--- config.mk ---
export PLATFORM = asap7
export DESIGN_NAME = int_to_dec
export DESIGN_NICKNAME = d
export VERILOG_FILES = /design/src/rtl/int_to_dec.sv
export SDC_FILE = /design/constraint.sdc
export NUM_CORES = 1
export LEC_CHECK = 0
export BUFFER_PORTS_ARGS = -buffer_cell BUFx2_ASAP7_75t_R
export CAP_MARGIN = 15
export CORE_MARGIN = 2
export CORE_UTILIZATION = 35
export CORNER = BC
export CTS_CLUSTER_DIAMETER = 25
export CTS_CLUSTER_SIZE = 8
export DETAILED_ROUTE_END_ITERATION = 8
export GPL_TIMING_DRIVEN = 0
export SLEW_MARGIN = 5
export SYNTH_ARGS = -nofsm -noshare
export SYNTH_HDL_FRONTEND = slang
export SYNTH_SLANG_ARGS = --single-unit
--- constraint.sdc ---
# times in ps, capacitances in fF
create_clock -name clk -period 940 [get_ports clk]
set_input_delay 94 -clock clk [delete_from_list [all_inputs] [get_ports clk]]
set_output_delay 94 -clock clk [all_outputs]
set_load 5 [all_outputs]
--- src/rtl/int_to_dec.sv ---
// Iterative integer-to-BCD converter: one divide-by-10 step per cycle, digit 0 first.
// Define INT_TO_DEC_SIGNED_EN for two's-complement input; the default build is unsigned.

`ifndef INT_BITS
`define INT_BITS 32
`endif

module int_to_dec_div10 #(
  parameter int W = 32
) (
  input  logic [W-1:0] x_i,
  output logic [W-1:0] quo_o,
  output logic [3:0]   rem_o
);
  logic [4:0]   r;
  logic [W-1:0] q;

  // Restoring long division by a constant: the partial remainder never exceeds 19.
  always_comb begin
    r = '0;
    q = '0;
    for (int i = W - 1; i >= 0; i--) begin
      r = {r[3:0], x_i[i]};
      if (r >= 5'd10) begin
        r    = r - 5'd10;
        q[i] = 1'b1;
      end
    end
    quo_o = q;
    rem_o = r[3:0];
  end
endmodule

module int_to_dec #(
  parameter int DIGITS = 10
) (
  input  logic                         clk,
  input  logic                         reset,
  input  logic                         in_valid,
  output logic                         in_ready,
  input  logic [`INT_BITS-1:0]         value,
  output logic                         out_valid,
  input  logic                         out_ready,
  output logic [4*DIGITS-1:0]          digits,
  output logic [$clog2(DIGITS+1)-1:0]  num_digits,
  output logic                         overflow,
  output logic                         negative,
  output logic [1:0]                   dbg_state
);
  localparam int IB  = `INT_BITS;
  localparam int NDW = $clog2(DIGITS + 1);
  localparam logic [NDW-1:0] LAST_IDX = NDW'(DIGITS - 1);

  typedef enum logic [1:0] {
    IDLE    = 2'd0,
    CONVERT = 2'd1,
    DONE    = 2'd2
  } state_t;

  state_t             state_q;
  logic [IB-1:0]      work_q;
  logic [NDW-1:0]     idx_q;
  logic [4*DIGITS-1:0] digits_q;
  logic [NDW-1:0]     ndig_q;
  logic               ovf_q;
  logic               in_ready_q;
  logic               out_valid_q;

  logic [IB-1:0]      mag_d;
  logic [IB-1:0]      quo_d;
  logic [3:0]         rem_d;

`ifdef INT_TO_DEC_SIGNED_EN
  logic neg_d;
  logic neg_q;

  // Unsigned negation keeps the most negative value exact as a magnitude.
  assign neg_d = value[IB-1];
  assign mag_d = neg_d ? (~value + IB'(1)) : value;

  always_ff @(posedge clk) begin
    if (reset) begin
      neg_q <= 1'b0;
    end else if (state_q == IDLE && in_valid) begin
      neg_q <= neg_d;
    end
  end

  assign negative = neg_q;
`else
  assign mag_d    = value;
  assign negative = 1'b0;
`endif

  int_to_dec_div10 #(.W(IB)) u_div10 (
    .x_i   (work_q),
    .quo_o (quo_d),
    .rem_o (rem_d)
  );

  // Handshakes: a request transfers on an edge where in_valid && in_ready, a result
  // transfers on an edge where out_valid && out_ready; both flags are registered and
  // each is high only in its own state, so at most one conversion is ever in flight.
  always_ff @(posedge clk) begin
    if (reset) begin
      state_q     <= IDLE;
      work_q      <= '0;
      idx_q       <= '0;
      digits_q    <= '0;
      ndig_q      <= '0;
      ovf_q       <= 1'b0;
      in_ready_q  <= 1'b1;
      out_valid_q <= 1'b0;
    end else begin
      case (state_q)
        IDLE: begin
          if (in_valid) begin
            work_q     <= mag_d;
            idx_q      <= '0;
            digits_q   <= '0;
            ndig_q     <= '0;
            ovf_q      <= 1'b0;
            in_ready_q <= 1'b0;
            state_q    <= CONVERT;
          end
        end
        CONVERT: begin
          for (int s = 0; s < DIGITS; s++) begin
            if (idx_q == NDW'(s)) begin
              digits_q[4*s +: 4] <= rem_d;
            end
          end
          work_q <= quo_d;
          idx_q  <= idx_q + 1'b1;
          // A nonzero quotient at the last slot means higher digits are dropped.
          if (quo_d == '0 || idx_q == LAST_IDX) begin
            ndig_q      <= idx_q + 1'b1;
            ovf_q       <= (quo_d != '0);
            out_valid_q <= 1'b1;
            state_q     <= DONE;
          end
        end
        DONE: begin
          if (out_ready) begin
            out_valid_q <= 1'b0;
            in_ready_q  <= 1'b1;
            state_q     <= IDLE;
          end
        end
        default: begin
          out_valid_q <= 1'b0;
          in_ready_q  <= 1'b1;
          state_q     <= IDLE;
        end
      endcase
    end
  end

  assign in_ready   = in_ready_q;
  assign out_valid  = out_valid_q;
  assign digits     = digits_q;
  assign num_digits = ndig_q;
  assign overflow   = ovf_q;
  assign dbg_state  = state_q;
endmodule

==> results of run 1 <==
-- registers in the layout, summed over array words and instances, names as in the netlist --
register	count
work_q	32
overflow	1
in_ready	1
out_valid	1
idx_q	4
dbg_state	2
digits	40
num_digits	4
-- cell families (layout without fill, tap and decap cells) --
group,after synthesis,in the layout,share of synthesized area [%]
fa+ha+maj,9,9,0.887
xor+xnor,7,7,0.844
buf+inv,211,383,9.61
flops,85,85,18.6
simple gates,457,458,32.4
other cells,1,1,0.0329
compound gates,412,415,37.7
-- per-stage QoR --
stage / TNS (ps) / std cells / setup WS [ps]
after floorplan: -3121 / 1182 / -101
after CTS: -2441 / 1483 / -76.9
after global routing: -3955 / 1500 / -109
after detailed placement: -6007 / 1407 / -171
after global placement: -6067 / 1407 / -172
final: -3233 / 1500 / -92.1
-- area by class of cell --
| class | count | area, µm² | area share [%] |
|---|---|---|---|
| clock inverters | 4 | 0.612 | 0.391 |
| repair buffers | 164 | 14.0 | 8.95 |
| plain buffers | 87 | 7.77 | 4.97 |
| inverters | 116 | 5.28 | 3.37 |
| flip-flops and latches | 85 | 24.8 | 15.9 |
| clock buffers | 12 | 1.71 | 1.09 |
| tie cells | 1 | 0.0437 | 0.0279 |
| multi-input cells | 889 | 98.1 | 62.7 |
| well taps | 142 | 4.14 | 2.65 |
-- worst max path at each step --
stage	cells past startpoint	slack, ps	end
6_report	44	-92	overflow$_SDFFE_PP0P_
5_1_grt	44	-109	overflow$_SDFFE_PP0P_
4_1_cts	42	-77	num_digits[1]$_SDFFE_PP0P_
3_5_place_dp	39	-171	num_digits[0]$_SDFFE_PP0P_
3_3_place_gp	39	-172	dbg_state[1]$_SDFFE_PP0P_
2_1_floorplan	40	-101	num_digits[0]$_SDFFE_PP0P_
-- layer usage --
layer  global-route usage (%)  vias to the layer above  share of wire [%]
M1                          -                     4719                  -
M2                       17.5                     6707                 37
M3                       16.0                      828                 51
M4                       1.38                       95                9.3
M5                       1.61                        2                2.9
M6                          0                        0                  0
M7                          0                        -                  0
-- placed cells by master (no fill, tap or decap), types with 4 or more instances in the layout --
cell type	instances
NAND2x1	72
BUFx2	150
MAJx2	9
AO31x2	5
AND3x1	77
AO22x1	4
AND2x4	6
AO211x2	14
XNOR2x2	6
OR3x1	55
OR5x1	17
AND4x2	4
BUFx3	68
OA21x2	60
OAI21x1	20
AOI221x1	10
AO21x1	105
OAI22x1	5
AND5x1	11
OR3x2	8
AND3x4	4
NOR3x1	10
NAND2x2	7
AO21x2	6
BUFx6f	31
AO221x1	13
INVx1	109
BUFx4	9
AOI211x1	21
DFFHQNx1	83
AOI22x1	13
OA211x2	78
AND2x2	58
OA22x2	5
AO32x1	17
AOI21x1	26
AND4x1	30
NOR2x1	58
OR2x2	4
OR4x1	23
-- tightest hold or removal path, cell delays in order, from the launching register on --
cell,delay (ps)
DFFHQNx1,38
OR3x1,13
AOI21x1,7
-- timing repair --
action                                  in CTS  in global routing
setup buffers                               62                 18
gates cloned                                 6                  0
resized for setup                           60                 11
pin swaps                                   60                 12
endpoints found under the setup margin      42                 42
hold buffers                                 0                  0
==> results by group, run 1 <==
Critical path
  • Crit-path slowest cell: DFFHQNx1
  • Reg2Reg Depth: 44
  • Critical path arrival: 1074 ps
  • Critical path class: register to register
  • RR Endpoint: overflow$_SDFFE_PP0P_
  • Worst Path Buf+Inv: 10
  • RR Startpoint: work_q[30]$_SDFFE_PP0P_
  • Critical path peak fanout: 10
  • Critical Path Start Type: register
  • Critical Path Source: work_q[30]$_SDFFE_PP0P_
  • Delay-heaviest family, CP: compound AO/OA/AOI/OAI gates
  • Setup crit end kind: register
  • Reg2Reg Setup Slack: -92 ps
  • WP data required: 982 ps
  • Most used cell, CP: OA211x2
  • Slowest stage delay, CP: 42 ps

Global routing
  • First-pass GRT wire length: 5.62 mm
  • Total GRT Usage: 7.59%
  • Number of global-route vias before repair: 10700
  • Largest net degree at the start of global routing: 16
  • Congestion Overflow GR: 0

Clock network
  • CTS Buf Count: 9
  • Worst skew pair latency: 49 ps
  • TritonCTS clock tree: built
  • CTS H-tree depth: 3
  • Clock Root Buffer: BUFx4
  • Clk slew on worst S/H paths: 21 ps
  • Clock Sinks: 85
  • CTS Buffer Depth: 2

Floorplanning
  • Initial Util: 35.7%
  • Rows: 71
  • Boundary pin count: 86
  • Core area: 373 µm²
  • Die area: 552 µm²
  • Die width: 23.5 µm
  • Die Y: 23.5 µm

Min path
  • Worst hold path cell count: 2
  • Hold Crit Class: register to register
  • Min-delay src: digits[8]$_SDFFE_PP0P_
  • Hold endpoint: digits[8]$_SDFFE_PP0P_

STA
  • Final hold vios: 0
  • Final Max Tran Viols: 0
  • Final worst clock skew: 3.65 ps
  • Final Critical Period: 1032 ps
  • Relative slew slack: 82.2%
  • Period Utilization, post-route: 110%
  • Hold WS: 44.9 ps
  • RSZ-0062 raised after global routing: true
  • Worst slew pin tran: 57.0 ps
  • Final setup violation count: 41
  • Max Freq: 0.969 GHz
  • Setup ws final: -92.1 ps

Route
  • Antenna viol nets, final: 0
  • DRT M2 WL: 1.36 mm
  • DRC violation count after routing: 0
  • Via count: 12400
  • Initial DRC Count: 319
  • Detailed Route WL: 3.67 mm
  • Via-to-Cell Ratio: 8.23
  • Wire length per cell: 2.45 µm
  • M3 wire len: 1.86 mm
  • DR pass1 iterations: 4
  • M4 routed WL: 343 µm

Place
  • Hpwl dp: 2.70 mm
  • Port bufs: 83
  • Final GP Congestion: 0.585
  • Placed Instance Area: 144 µm²

Yosys
  • Top post-synthesis cells by area: DFFHQNx1 19%, AO21x1 7.2%, OA211x2 6.8%
  • Syn nets: 1218
  • Mapped Area: 133 µm²
  • Seq cells post-synth: 85
  • Most common cell in the netlist: INVx1
  • Top FF cell, synth: DFFHQNx1
  • Gate Count Post-Synth: 1182
  • Commonest cells post-synth: 112 x INVx1, 110 x AO21x1, 85 x DFFHQNx1, 84 x AND3x1
  • Yosys top cell by area: DFFHQNx1
  • Syn avg cell area: 0.113 µm²
  • Sequential-to-total area share from yosys stat: 18.6%
  • Ys async rst share: 0%
  • Yosys top cell area share: 18.6%
  • Synth Warn #: 1
  • Synth cell types: 49

Job
  • Max-cap violations: 0

Layout
  • Nets: 1389
  • Share of layout cells above drive strength 1: 42.5%
  • # fillers: 1904
  • Final core occ: 42.0%
  • Ant diodes: 0
  • Area growth syn-to-layout: 17.6%
  • Final instance area: 157 µm²

Outcome
  • Failing checks: negative setup slack
  • Outcome: complete, but fails checks
Power of run 1 is not shown: default switching activity piles up to over one toggle a cycle in this logic, so the estimate is an artifact.
==> run 2, diff against run 1 <==
SKIP_LAST_GASP = 1   (was default)
==> results by group, run 2 (synthesis gave the netlist of run 1 again) <==
Floorplanning
  • Die area: 552 µm² (unchanged)
  • Rows: 71 (unchanged)
  • Die Y: 23.5 µm (unchanged)
  • Initial Util: 35.7% (unchanged)
  • Core area: 373 µm² (unchanged)
  • Boundary pin count: 86 (unchanged)
  • Die width: 23.5 µm (unchanged)

Clock network
  • TritonCTS clock tree: built
  • Clock Root Buffer: BUFx4
  • Worst skew pair latency: 50 ps (about the same)
  • CTS Hold Buffers Added: 0 (unchanged)
  • Clk slew on worst S/H paths: 20 ps (about the same)
  • CTS Buf Count: 9 (unchanged)
  • CTS H-tree depth: 3 (unchanged)
  • CTS Buffer Depth: 2 (unchanged)
  • Clock Sinks: 85 (unchanged)

Job
  • Max-cap violations: 0 (unchanged)

Critical path
  • Worst Path Buf+Inv: 10 (unchanged)
  • Slowest stage delay, CP: 42 ps (about the same)
  • Delay-heaviest family, CP: compound AO/OA/AOI/OAI gates
  • Most used cell, CP: OA211x2
  • Critical path class: register to register
  • Crit-path slowest cell: DFFHQNx1
  • Critical path peak fanout: 10 (unchanged)
  • Critical Path Start Type: register
  • Critical path arrival: 1073 ps (about the same)
  • Setup crit end kind: register
  • WP data required: 982 ps (about the same)

Layout
  • Area growth syn-to-layout: 17.6% (unchanged)
  • Number of flip-flops in the largest register: 40 (unchanged)
  • Nets: 1389 (unchanged)
  • # fillers: 1904 (unchanged)
  • Final core occ: 42.0% (unchanged)
  • Most frequent cells in the layout: 150 x BUFx2, 109 x INVx1, 105 x AO21x1
  • Most common cell after layout, fill and taps aside: BUFx2
  • Share of layout cells above drive strength 1: 42.5% (unchanged)
  • Ant diodes: 0 (unchanged)

STA
  • Worst slew pin tran: 57.3 ps (+0.239 ps)
  • Final setup violation count: 40 (-2.4%)
  • RSZ-0062 raised after global routing: true
  • Final worst clock skew: 3.83 ps (+0.173 ps)
  • Max Freq: 0.970 GHz (about the same)
  • Setup ws final: -91.2 ps (+0.942 ps)
  • Final Critical Period: 1031 ps (-0.942 ps)
  • Relative slew slack: 82.1% (about the same)
  • Final hold vios: 0 (unchanged)
  • Final Max Tran Viols: 0 (unchanged)
  • TNS Setup: -3192 ps (+40.4 ps)
  • Period Utilization, post-route: 110% (about the same)

Global routing
  • Number of global-route vias before repair: 10700 (unchanged)
  • Largest net degree at the start of global routing: 16 (unchanged)
  • Total GRT Usage: 7.59% (unchanged)
  • First-pass GRT wire length: 5.62 mm (unchanged)
  • Congestion Overflow GR: 0 (unchanged)

Min path
  • Hold Crit Class: register to register

Route
  • DRC violation count after routing: 0 (unchanged)
  • DR pass1 iterations: 4 (unchanged)
  • Via-to-Cell Ratio: 8.23 (about the same)
  • Detailed Route WL: 3.68 mm (about the same)
  • Antenna viol nets, final: 0 (unchanged)
  • Wire length per cell: 2.45 µm (about the same)
  • Initial DRC Count: 319 (unchanged)
  • Via count: 12400 (+0.0081%)

Place
  • Port bufs: 83 (unchanged)
  • Hpwl dp: 2.70 mm (unchanged)
  • Final GP Congestion: 0.585 (unchanged)

Outcome
  • Failing checks: negative setup slack
  • Outcome: complete, but fails checks
==> run 2: final cells by class <==
class | count | area [µm²] | area share (%)
clock inverter | 4 | 0.612 | 0.391
clock buffer | 12 | 1.71 | 1.09
buffer | 87 | 7.77 | 4.97
inverter | 116 | 5.28 | 3.37
tie | 1 | 0.0437 | 0.0279
tap | 142 | 4.14 | 2.65
multi-input combinational | 889 | 98.1 | 62.7
sequential | 85 | 24.8 | 15.9
timing repair buffer | 164 | 14.0 | 8.95
==> run 2: through the flow <==
stage                     std cells  hold slack [ps]  worst slack [ps]  area, µm²
after floorplan                1182             43.7              -101        134
after global placement         1407             44.8              -172        144
after detailed placement       1407             45.0              -171        144
after CTS                      1483             45.1             -76.9        154
after global routing           1500             47.2              -109        157
final                          1500             44.8             -91.2        157
==> run 2: path summary, 6_finish.rpt <==
check	startpoint	endpoint	slack, ps	cells after the start
worst min register to register	digits[8]$_SDFFE_PP0P_	digits[8]$_SDFFE_PP0P_	45	2
worst max-delay path	work_q[30]$_SDFFE_PP0P_	overflow$_SDFFE_PP0P_	-91	44
worst max register to register	work_q[30]$_SDFFE_PP0P_	overflow$_SDFFE_PP0P_	-91	44
worst min-delay path	digits[8]$_SDFFE_PP0P_	digits[8]$_SDFFE_PP0P_	45	2
==> run 2: worst min-delay path, delay by kind of cell (launching register included) <==
family | cells | cell delay, ps
AOI/OAI and AO/OA | 1 | 7
and+or+nand+nor | 1 | 13
DFF | 1 | 38
==> run 2: timing repair <==
action | CTS | global route
resized for setup | 60 | 11
pin swaps | 60 | 12
cloned | 6 | 0
setup buffers | 62 | 18
endpoints found under the setup margin | 42 | 42
==> run 2: layer usage <==
layer	track usage [%]	wire length, µm	vias to the layer above
M3	16.0	1860	804
M2	17.5	1370	6730
M6	0	0	0
M1	-	-	4719
M4	1.38	333	99
M7	0	0	-
M5	1.61	108	0
Power of run 2 is left out for the same reason.
==> run 3, diff against run 2 <==
CORE_UTILIZATION = 55   (was 35)
PLACE_DENSITY = 0.79   (was default)
==> results by group, run 3 (synthesis gave the netlist of run 1 again) <==
Floorplanning
  • Rows: 57 (-20%)
  • Boundary pin count: 86 (unchanged)
  • Core area: 239 µm² (-36%)
  • Die area: 382 µm² (-31%)
  • Die width: 19.6 µm (-17%)
  • Initial Util: 55.8% (+20 points)
  • Die Y: 19.6 µm (-17%)

Critical path
  • Total stage count of the critical path: 44 (unchanged)
  • Slowest stage delay, CP: 52 ps (+10 ps)
  • WP data required: 981 ps (about the same)
  • Crit path to: dbg_state[1]$_SDFFE_PP0P_
  • Critical Path Start Type: register
  • Critical path peak fanout: 8 (-2)
  • Reg2Reg Depth: 44 (unchanged)
  • Critical path arrival: 1076 ps (+3 ps)
  • RR Startpoint: work_q[29]$_SDFFE_PP0P_
  • Crit-path slowest cell: DFFHQNx2
  • Critical Path Source: work_q[29]$_SDFFE_PP0P_
  • Worst Path Buf+Inv: 10 (unchanged)
  • Reg2Reg Setup Slack: -95 ps (-4 ps)
  • RR Endpoint: dbg_state[1]$_SDFFE_PP0P_
  • Setup crit end kind: register
  • Delay-heaviest family, CP: compound AO/OA/AOI/OAI gates
  • Most used cell, CP: BUFx6f
  • Critical path class: register to register

Clock network
  • Clock Sinks: 85 (unchanged)
  • CTS H-tree depth: 3 (unchanged)
  • Clock Root Buffer: BUFx4
  • TritonCTS clock tree: built
  • CTS Buffer Depth: 2 (unchanged)
  • Clk slew on worst S/H paths: 22 ps (+2 ps)
  • CTS Buf Count: 9 (unchanged)
  • CTS Hold Buffers Added: 0 (unchanged)
  • Worst skew pair latency: 50 ps (about the same)

Layout
  • Ant diodes: 0 (unchanged)
  • Final core occ: 65.2% (+23 points)
  • # fillers: 1291 (-32%)
  • Area used by multi-input combinational logic: 98.3 µm² (+0.13%)
  • Most common cell after layout, fill and taps aside: BUFx2
  • Sequential Area: 24.8 µm² (unchanged)
  • Final instance area: 155 µm² (-0.69%)
  • Most frequent cells in the layout: 153 x BUFx2, 109 x INVx1, 105 x AO21x1
  • Share of layout cells above drive strength 1: 42.9% (+0.37 points)
  • Area growth syn-to-layout: 16.8%
  • Number of flip-flops in the largest register: 40 (unchanged)
  • Nets: 1396 (+0.50%)
  • Non-filler instance count after layout: 1479 (-1.4%)

Outcome
  • Failing checks: negative setup slack
  • Outcome: complete, but fails checks

Place
  • Hpwl dp: 2.47 mm (-8.2%)
  • Final GP Congestion: 0.557 (-4.8%)
  • Post-Place Cells: 1379 (-2.0%)
  • Port bufs: 83 (unchanged)
  • Placed Instance Area: 143 µm² (-0.57%)

STA
  • Final setup violation count: 41 (+2.5%)
  • Period Utilization, post-route: 110% (+0.39 points)
  • Final hold vios: 0 (unchanged)
  • Relative slew slack: 81.7% (-0.39 points)
  • Max Freq: 0.966 GHz (-0.35%)
  • Final Critical Period: 1035 ps (+3.67 ps)
  • Hold WS: 45.1 ps (+0.276 ps)
  • Final worst clock skew: 4.00 ps (+0.168 ps)
  • Worst slew pin tran: 58.5 ps (+1.24 ps)
  • Final Max Tran Viols: 0 (unchanged)
  • Setup ws final: -94.8 ps (-3.67 ps)
  • RSZ-0062 raised after global routing: true

Global routing
  • Largest net degree at the start of global routing: 16 (unchanged)
  • First-pass GRT wire length: 5.33 mm (-5.2%)
  • Number of global-route vias before repair: 10700 (+0.047%)
  • Total GRT Usage: 10.1% (+2.6 points)
  • Congestion Overflow GR: 0 (unchanged)

Min path
  • Hold Crit Class: register to register

Route
  • Via count: 12500 (+1.2%)
  • Antenna viol nets, final: 0 (unchanged)
  • DR pass1 iterations: 4 (unchanged)
  • Detailed Route WL: 3.45 mm (-6.0%)
  • DRC violation count after routing: 0 (unchanged)
  • Via-to-Cell Ratio: 8.45 (+2.7%)
  • Initial DRC Count: 464 (+45%)
  • Wire length per cell: 2.34 µm (-4.7%)

Job
  • Max-cap violations: 0 (unchanged)
-- run 3: final cells by class --
| type | count | share of cell area [%] |
|---|---|---|
| repair buffers | 169 | 9.19 |
| plain buffers | 88 | 5.01 |
| inverters | 116 | 3.39 |
| tie cells | 1 | 0.0281 |
| flip-flops and latches | 85 | 16.0 |
| clock buffers | 11 | 0.788 |
| multi-input cells | 890 | 63.2 |
| clock inverters | 5 | 0.272 |
| well taps | 114 | 2.14 |
-- run 3: worst min-delay path, delay by kind of cell, from the launching register on --
family,cells,cell delay [ps]
AND/OR/NAND/NOR,1,13
flip-flops,1,38
AO/OA/AOI/OAI,1,7
-- run 3: routing by layer --
layer	up-vias	part of all wire [%]	GRT usage, %	wire, µm
M7	-	0	0	0
M6	0	0	0	0
M5	0	2.7	2.09	93
M4	104	12	1.82	427
M3	1001	51	21.4	1760
M2	6664	34	23.5	1180
M1	4735	-	-	-
-- run 3: worst min-delay path by stage --
stage	start	end	slack (ps)	cells after the start
2_1_floorplan	digits[0]$_SDFFE_PP0P_	digits[0]$_SDFFE_PP0P_	44	2
3_3_place_gp	digits[32]$_SDFFE_PP0P_	digits[32]$_SDFFE_PP0P_	45	2
3_5_place_dp	digits[32]$_SDFFE_PP0P_	digits[32]$_SDFFE_PP0P_	45	2
4_1_cts	digits[32]$_SDFFE_PP0P_	digits[32]$_SDFFE_PP0P_	45	2
5_1_grt	digits[32]$_SDFFE_PP0P_	digits[32]$_SDFFE_PP0P_	47	2
6_report	digits[32]$_SDFFE_PP0P_	digits[32]$_SDFFE_PP0P_	45	2
-- run 3: stage by stage --
stage / setup TNS, ps / worst slack (ps)
after floorplan: -3121 / -101
after global placement: -5729 / -164
after detailed placement: -5831 / -166
after CTS: -2652 / -80.1
after global routing: -3922 / -110
final: -3267 / -94.8
-- run 3: timing repair --
| item | in CTS | in global routing |
|---|---|---|
| gates resized for setup | 49 | 20 |
| pin swaps | 62 | 33 |
| setup buffers | 59 | 23 |
| setup endpoints to repair | 42 | 42 |
| cloned | 6 | 3 |
Power of run 3 is left out for the same reason.
